**src/rtl/receptor_serie_tupla_pkg.sv**
```systemverilog
// Shared definitions for the serial tuple receiver: FSM state encodings and
// default frame geometry, also used by the downstream 4-bit register stage.
package receptor_serie_tupla_pkg;

    // Default frame geometry: 4 data bits followed by an even parity bit.
    localparam int ANCHO_DEF   = 4;
    localparam int PARIDAD_DEF = 1;

    // FSM state encodings.
    localparam int ESTADO_W = 2;
    localparam logic [1:0] ST_REPOSO  = 2'd0;  // line idle, waiting for a start bit
    localparam logic [1:0] ST_DATOS   = 2'd1;  // shifting in data bits, LSB first
    localparam logic [1:0] ST_PARIDAD = 2'd2;  // sampling the even parity bit
    localparam logic [1:0] ST_PARADA  = 2'd3;  // sampling the stop bit

endpackage : receptor_serie_tupla_pkg

```
**src/rtl/receptor_serie_tupla_contador_bits.sv**
```systemverilog
// Modulo-MODULO up-counter that tracks the data bit index inside a frame.
// Synchronous clear wins over enable; tc flags the last index (MODULO-1).
module contador_bits #(
    parameter int MODULO = 4,
    parameter int CW     = (MODULO > 1) ? $clog2(MODULO) : 1
) (
    input  logic          clk_i,
    input  logic          rst_i,
    input  logic          clr_i,
    input  logic          en_i,
    output logic [CW-1:0] cnt_o,
    output logic          tc_o
);

    localparam logic [CW-1:0] ULTIMO = CW'(MODULO - 1);

    logic [CW-1:0] cnt_q;
    logic [CW-1:0] cnt_d;

    // Next count: clear, hold, or advance with wrap at the terminal value.
    always_comb begin
        cnt_d = cnt_q;
        if (clr_i) begin
            cnt_d = '0;
        end else if (en_i) begin
            if (cnt_q == ULTIMO) begin
                cnt_d = '0;
            end else begin
                cnt_d = cnt_q + 1'b1;
            end
        end
    end

    // Count register with synchronous active-high reset.
    always_ff @(posedge clk_i) begin
        if (rst_i) begin
            cnt_q <= '0;
        end else begin
            cnt_q <= cnt_d;
        end
    end

    assign cnt_o = cnt_q;
    assign tc_o  = (cnt_q == ULTIMO);

endmodule : contador_bits

```
**src/rtl/receptor_serie_tupla.sv**
```systemverilog
// Serial-to-parallel receiver: start bit, ANCHO data bits LSB first, optional
// even parity bit, stop bit. Each good frame lands on Tupla together with a
// one-cycle Habilitar strobe that directly loads the register stage.
//
// Handshake: Habilitar is a push-only valid with no ready. It is high for
// exactly one Reloj cycle, the cycle after the edge that samples a good stop
// bit, and Tupla is stable from that cycle until the next good frame. The
// consumer must accept every strobe; there is no back-pressure.
module receptor_serie_tupla
    import receptor_serie_tupla_pkg::*;
#(
    parameter int ANCHO   = ANCHO_DEF,
    parameter int PARIDAD = PARIDAD_DEF
) (
    input  logic                Reloj,
    input  logic                Reiniciar,
    input  logic                DatoSerie,
    input  logic                Muestra,
    output logic [ANCHO-1:0]    Tupla,
    output logic                Habilitar,
    output logic                Ocupado,
    output logic                ErrorParidad,
    output logic                ErrorTrama,
    output logic [ESTADO_W-1:0] EstadoDepuracion
);

    localparam int CW = (ANCHO > 1) ? $clog2(ANCHO) : 1;

    logic [ESTADO_W-1:0] estado_q, estado_d;
    logic [ANCHO-1:0]    desplaz_q, desplaz_d;
    logic [ANCHO-1:0]    tupla_q, tupla_d;
    logic                hab_q, hab_d;
    logic                ocupado_q, ocupado_d;
    logic                err_par_q, err_par_d;
    logic                err_trama_q, err_trama_d;

    logic                cnt_clr;
    logic                cnt_en;
    logic [CW-1:0]       cnt;
    logic                cnt_tc;

    // The counter restarts on an accepted tick in REPOSO and advances once per
    // data bit, so it reads ANCHO-1 exactly when the last data bit is sampled.
    assign cnt_clr = Muestra && (estado_q == ST_REPOSO);
    assign cnt_en  = Muestra && (estado_q == ST_DATOS);

    contador_bits #(
        .MODULO (ANCHO),
        .CW     (CW)
    ) u_contador_bits (
        .clk_i  (Reloj),
        .rst_i  (Reiniciar),
        .clr_i  (cnt_clr),
        .en_i   (cnt_en),
        .cnt_o  (cnt),
        .tc_o   (cnt_tc)
    );

    // Frame FSM, shift register and output register next-state logic.
    always_comb begin
        estado_d    = estado_q;
        desplaz_d   = desplaz_q;
        tupla_d     = tupla_q;
        hab_d       = 1'b0;
        ocupado_d   = ocupado_q;
        err_par_d   = err_par_q;
        err_trama_d = err_trama_q;

        if (Muestra) begin
            case (estado_q)
                ST_REPOSO: begin
                    // A single low sample is taken as the start bit.
                    if (!DatoSerie) begin
                        estado_d    = ST_DATOS;
                        ocupado_d   = 1'b1;
                        err_par_d   = 1'b0;
                        err_trama_d = 1'b0;
                    end
                end
                ST_DATOS: begin
                    // Shifting in at the MSB leaves the first bit in the LSB.
                    desplaz_d = {DatoSerie, desplaz_q[ANCHO-1:1]};
                    if (cnt_tc) begin
                        estado_d = (PARIDAD != 0) ? ST_PARIDAD : ST_PARADA;
                    end
                end
                ST_PARIDAD: begin
                    // Even parity: data bits plus parity bit must XOR to zero.
                    err_par_d = (^desplaz_q) ^ DatoSerie;
                    estado_d  = ST_PARADA;
                end
                ST_PARADA: begin
                    err_trama_d = ~DatoSerie;
                    ocupado_d   = 1'b0;
                    estado_d    = ST_REPOSO;
                    // A bad frame leaves the previous word in place.
                    if (DatoSerie && !err_par_q) begin
                        tupla_d = desplaz_q;
                        hab_d   = 1'b1;
                    end
                end
                default: begin
                    estado_d  = ST_REPOSO;
                    ocupado_d = 1'b0;
                end
            endcase
        end
    end

    // State and output registers; reset aborts any frame in progress.
    always_ff @(posedge Reloj) begin
        if (Reiniciar) begin
            estado_q    <= ST_REPOSO;
            desplaz_q   <= '0;
            tupla_q     <= '0;
            hab_q       <= 1'b0;
            ocupado_q   <= 1'b0;
            err_par_q   <= 1'b0;
            err_trama_q <= 1'b0;
        end else begin
            estado_q    <= estado_d;
            desplaz_q   <= desplaz_d;
            tupla_q     <= tupla_d;
            hab_q       <= hab_d;
            ocupado_q   <= ocupado_d;
            err_par_q   <= err_par_d;
            err_trama_q <= err_trama_d;
        end
    end

    assign Tupla            = tupla_q;
    assign Habilitar        = hab_q;
    assign Ocupado          = ocupado_q;
    assign ErrorParidad     = err_par_q;
    assign ErrorTrama       = err_trama_q;
    assign EstadoDepuracion = estado_q;

endmodule : receptor_serie_tupla

```
**config.mk**
```make
export PLATFORM = ihp-sg13g2
export DESIGN_NAME = receptor_serie_tupla
export DESIGN_NICKNAME = d
export VERILOG_FILES = /design/src/rtl/receptor_serie_tupla_pkg.sv /design/src/rtl/receptor_serie_tupla_contador_bits.sv /design/src/rtl/receptor_serie_tupla.sv
export SDC_FILE = /design/constraint.sdc
export NUM_CORES = 1
export LEC_CHECK = 0
export BUFFER_PORTS_ARGS = -buffer_cell sg13g2_buf_4
export CORE_AREA = 20 20 83 86
export DETAILED_ROUTE_END_ITERATION = 8
export DIE_AREA = 0 0 103 106
export PLACE_DENSITY = 0.59
export SYNTH_ARGS = -nofsm -noshare
export SYNTH_HDL_FRONTEND = slang
export SYNTH_SLANG_ARGS = --single-unit
```
**constraint.sdc**
```tcl
create_clock -name Reloj -period 0.8 [get_ports Reloj]
set_input_delay 0.12 -clock Reloj [delete_from_list [all_inputs] [get_ports Reloj]]
set_output_delay 0.12 -clock Reloj [all_outputs]
set_load 0.005 [all_outputs]
```
==> impl_metrics.yaml, run 1 <==
synth:
  yosysTopAreaCell: "dfrbpq_1"
  mappedNetlistArea_sq_um: 1410
  syn_area_per_cell_sq_um: 16.8
  synth_cell_types: 20
  synth_area_leaders: "dfrbpq_1 (56%), a21oi_1 (9.0%), nand2_1 (5.1%)"
  synth_cells: 84
  ys_warn_count: 1
  yosys-top-cells-count: "dfrbpq_1 (16), a21oi_1 (14), nand2_1 (10), o21ai_1 (8), nand2b_1 (7)"
  ys.flop_type: "dfrbpq_1"
  ys_seq_area_frac: 0.555
  synth_most_common_cell: "dfrbpq_1"
  synth_top_area_share: 0.555
  ys_ff_latch: 16
setup_path:
  crit_chain: "nand2_2, buf_1, buf_8, buf_8, o21ai_1, a21oi_1"
  required_ns: 0.87
  critPathMostFrequentCell: "buf_8"
  path_max_fanout: 4
  path_delay_family: "buffers and inverters"
  path_class: "reg2reg"
  critPathSlowestCell: "dfrbpq_2"
  worst_setup_path_start_kind: "flop"
  critical_path_buf_inv_count: 3
  arrival_ns: 0.87
  slowest_delay_ns: 0.21
  worstSetupEndpointType: "flop"
outcome:
  violations: "setup timing"
  status: "complete, but fails checks"
grt:
  grt_pass1_vias: 726
  antenna_found_initial: 0
  grt_pass1_wl_microns: 4000
  overflow: 0
  grt_max_degree: 9
  grt_usage: 0.0349
pwr:
  leakage_uw: 0.116
  power.density_nw_per_um2: 757
  finalPower_uw: 1560
  max-vdd-ir-drop_uv: 4880
floorplanning:
  core_area_sq_um: 3770
  die-width_microns: 103
  chipHeight_microns: 106
  pin_count: 14
  start_util: 0.374
  row_count: 16
  tap_cells: 0
  die_area_sq_um: 10900
clock_network:
  cts_made_buffers: 5
  root_buffer: "buf_2"
  clock-sinks: 16
  postCtsHoldBufs: 0
  clk_pin_slew_worst_paths_ns: 0.05
  cts_htree_levels: 2
  cts_tree: "built"
  clkLatencyLatePin_ns: 0.19
  clk_path_buf_depth: 2
placed_design:
  dp.cells: 127
  place_congestion: 0.473
  dp_hpwl_microns: 1880
  io_buffers: 13
sta:
  finalCritPeriodShare: 1.00
  tightest_slew_ns: 0.126
  setup_violations: 3
  maxClockFrequency_mhz: 1240
  finalHoldViolCount: 0
  period_needed_ns: 0.803
  holdWs_ns: 0.0773
  slew-limit-headroom: 0.950
  rsz0062_at_grt: "yes"
  drv_fanout: 0
  slew_viol_final: 0
  fin_skew_ns: 0.00242
  fin_ws_ns: -0.00328
routing:
  wl_metal2_microns: 1500
  drt_iter0_drc: 38
  postRouteWirelength_microns: 2570
  wl_metal3_microns: 1030
  drc: 0
  via_per_inst: 4.91
  wl_per_cell_microns: 18.0
  route.metal4.wl_microns: 42
  first_pass_iters: 4
  postRouteAntennaNets: 0
  vias: 702
final_layout:
  insertedDiodeCount: 0
  post-route-util: 0.546
  final_cells: 143
  area_delta_synth_final_pct: 45.9
  drive_gt1_frac: 0.280
  nFillCells: 225
  layout.nets: 146
hold_path:
  hold_path.class: "in2reg"
job:
  maxCapViolCount: 0
==> layer usage <==
layer,vias to the layer above,part of all wire,global-route usage
Metal5,-,0,0
Metal3,13,0.40,0.0517
Metal2,294,0.58,0.0943
Metal1,395,-,-
Metal4,0,0.016,0
==> timing repair <==
item	4_1_cts	5_1_grt
setup buffers	5	3
pin swaps	1	7
setup endpoints to repair	8	15
resized for setup	1	19
==> per-stage QoR <==
step	setup WS [ns]	area (sq um)	TNS [ns]
CTS	-0.0117	1930	-0.0233
detailed placement	-0.0194	1830	-0.0229
finish	-0.00328	2060	-0.00528
global route	-0.0749	2060	-0.590
global placement	0.00982	1830	0
floorplan	-0.0502	1520	-0.213
==> sequential cells by signal, summed over array words and instances (netlist names) <==
signal,count
ErrorParidad,1
EstadoDepuracion,2
Ocupado,1
Tupla,4
u_contador_bits.cnt_o,2
Habilitar,1
desplaz_q,4
ErrorTrama,1
==> layout by cell type (no fill, tap or decap), drive strengths merged <==
cell	n
nor4	1
nor3	2
nand2b	7
nor2	5
a21o	1
a21oi	14
inv	3
buf	47
nand3b	2
nor2b	2
and2	1
nand2	11
xnor2	3
tiehi	16
o21ai	8
a22oi	2
xor2	1
and4	1
dfrbpq	16
==> logic make-up after synthesis <==
group / count (synthesis) / share of synthesized area
other: 1 / 0.00514
flip-flops: 16 / 0.555
AO/OA/AOI/OAI: 25 / 0.166
AND/OR/NAND/NOR: 32 / 0.206
XOR/XNOR: 4 / 0.0411
buffers and inverters: 6 / 0.0270
==> where the power goes <==
part	internal [uW]	switching, uW
Clock	165	187
Combinational	53.4	52.2
Sequential	1090	7.77
==> worst paths after layout <==
| check | from | to | slack (ns) | depth (start not counted) |
|---|---|---|---|---|
| max | EstadoDepuracion[0] | desplaz_q[3] | -0.003 | 6 |
| min | Reiniciar | desplaz_q[2] | 0.08 | 2 |
| max reg2reg | EstadoDepuracion[0] | desplaz_q[3] | -0.003 | 6 |
| min reg2reg | Tupla[0] | Tupla[0] | 0.31 | 2 |
==> final cells by class <==
cell class / count / area (sq um) / share of cell area
tie: 16 / 116 / 0.0564
clock buffer: 8 / 67.1 / 0.0326
inverter: 3 / 18.1 / 0.00881
sequential: 16 / 789 / 0.383
timing repair buffer: 39 / 450 / 0.219
multi-input combinational: 61 / 619 / 0.300
Note: power is estimated with default switching activity, not from simulation.
==> run 2: changes to the inputs <==
Settings changed: ABC_AREA from default to 1, TNS_END_PERCENT from default to 50.
==> impl_metrics.yaml, run 2 <==
synth:
  ys.flop_type: "dfrbpq_1"
  synth_area_leaders: "dfrbpq_1 (56%), a21oi_1 (7.7%), o21ai_1 (7.1%)"
  ys_warn_count: 1
  yosysTopAreaCell: "dfrbpq_1"
  ys_ff_latch: 16
  synth_most_common_cell: "dfrbpq_1"
  synth_cell_types: 20
  syn_area_per_cell_sq_um: 15.8
  ys_seq_area_frac: 0.557
  yosys-top-cells-count: "dfrbpq_1 (16), inv_1 (13), a21oi_1 (12), o21ai_1 (11), nand2_1 (10)"
  synth_cells: 89
  synth_top_area_share: 0.557
  mappedNetlistArea_sq_um: 1410
floorplanning:
  tap_cells: 0
  die-width_microns: 103
  pin_count: 14
  core_area_sq_um: 3770
  start_util: 0.373
  chipHeight_microns: 106
  die_area_sq_um: 10900
  row_count: 16
setup_path:
  required_ns: 0.86
  worstSetupEndpointType: "flop"
  path_max_fanout: 7
  rrSetupSlack_ns: -0.03
  path_class: "reg2reg"
  arrival_ns: 0.89
  worst_setup_path_start_kind: "flop"
clock_network:
  cts_tree: "built"
  clock-sinks: 16
  clk_path_buf_depth: 2
  postCtsHoldBufs: 0
  root_buffer: "buf_2"
  clkLatencyLatePin_ns: 0.19
  cts_htree_levels: 2
  clk_pin_slew_worst_paths_ns: 0.05
  cts_made_buffers: 5
grt:
  grt_max_degree: 9
  grt_pass1_vias: 693
  grt_pass1_wl_microns: 3980
  grt_usage: 0.0350
  overflow: 0
  antenna_found_initial: 0
sta:
  fin_skew_ns: 0.00590
  rsz0062_at_grt: "yes"
  finalCritPeriodShare: 1.04
  slew_viol_final: 0
  maxClockFrequency_mhz: 1210
  drv_fanout: 0
  finalHoldViolCount: 0
  tightest_slew_ns: 0.158
  setup_violations: 4
  slew-limit-headroom: 0.937
  period_needed_ns: 0.830
  fin_ws_ns: -0.0299
  tns_ns: -0.0634
routing:
  drt_iter0_drc: 26
  via_per_inst: 4.81
  first_pass_iters: 4
  vias: 678
  drc: 0
  postRouteAntennaNets: 0
  wl_per_cell_microns: 17.0
  postRouteWirelength_microns: 2400
pwr:
  power.density_nw_per_um2: 859
  leakage_uw: 0.123
  max-vdd-ir-drop_uv: 5690
final_layout:
  layout.nets: 145
  insertedDiodeCount: 0
  drive_gt1_frac: 0.220
  area_delta_synth_final_pct: 37.1
  layout_commonest_cell: "buf_1"
  mostFrequentLayoutCells: "buf_1 (17), tiehi (16), buf_4 (14)"
  finish.instance_area_sq_um: 1930
placed_design:
  io_buffers: 13
  place_congestion: 0.482
  place_area_sq_um: 1780
  dp_hpwl_microns: 1830
outcome:
  status: "complete, but fails checks"
  violations: "setup timing"
hold_path:
  hold_path.class: "in2reg"
job:
  maxCapViolCount: 0
==> run 2: cell count changes after synthesis, moves of 2 or more <==
cell / before / now
a21oi_1: 14 / 12
a22oi_1: 2 / 0
buf_1: 3 / 1
inv_1: 3 / 13
inv_4: 0 / 2
nand2b_1: 7 / 1
nand3_1: 0 / 5
nor2b_1: 2 / 0
o21ai_1: 8 / 11
==> run 2: routing by layer <==
metal / track usage / part of all wire / wire length, microns / vias up
Metal1: - / - / - / 391
Metal5: 0 / 0 / 0 / -
Metal2: 0.0924 / 0.55 / 1330 / 277
Metal4: 0 / 0.016 / 39 / 0
Metal3: 0.0533 / 0.43 / 1030 / 10
==> run 2: repair_timing <==
action | in CTS | in global routing
setup buffers | 7 | 2
gates resized for setup | 0 | 6
pin swaps | 4 | 3
setup endpoints to repair | 4 | 15
==> run 2: kinds of logic (layout without fill, tap and decap cells) <==
logic type | after synthesis | count (layout) | share of synthesized area
AO/OA/AOI/OAI | 24 | 24 | 0.157
XOR/XNOR | 3 | 3 | 0.0309
other | 1 | 16 | 0.00515
buffers and inverters | 17 | 54 | 0.0812
AND/OR/NAND/NOR | 28 | 28 | 0.169
flip-flops | 16 | 16 | 0.557
==> run 2: per-stage QoR <==
| step | utilization | std cells | setup slack, ns | hold WS, ns | power, uW |
|---|---|---|---|---|---|
| final | 0.512 | 141 | -0.0299 | 0.0740 | 1660 |
| after CTS | 0.500 | 139 | -0.0267 | 0.0714 | 1660 |
| after global routing | 0.512 | 141 | -0.0774 | 0.0556 | 1720 |
| after global placement | 0.471 | 125 | -0.00699 | 0.267 | 1320 |
| after detailed placement | 0.471 | 125 | -0.0393 | 0.271 | 1320 |
| after floorplan | - | 104 | -0.0266 | 0.173 | 1250 |
==> run 2: worst max-delay path, stage by stage (launching register included) <==
cell and delay, ns:
dfrbpq_2 0.22, inv_4 0.04, nor3_2 0.10, nand3b_1 0.09
buf_4 0.10, buf_2 0.08, a21oi_1 0.08
==> run 2: report_power, final <==
part / switching, uW / internal [uW] / total, uW
sequential: 21.1 / 1120 / 1150
combinational: 94.5 / 84.1 / 179
clock: 182 / 151 / 334
==> run 2: path summary, 6_finish.rpt <==
| kind | from | end | cells after the start |
|---|---|---|---|
| setup / recovery | EstadoDepuracion[0] | Tupla[3] | 6 |
| hold / removal | Reiniciar | EstadoDepuracion[0] | 2 |
| hold reg to reg | Tupla[1] | Tupla[1] | 2 |
| setup reg to reg | EstadoDepuracion[0] | Tupla[3] | 6 |
==> run 2: layout make-up <==
class | count | area (sq um)
fillers | 227 | 1840
flip-flops and latches | 16 | 789
multi-input cells | 55 | 517
repair buffers | 32 | 354
tie cells | 16 | 116
inverters | 15 | 94.3
clock buffers | 7 | 59.9
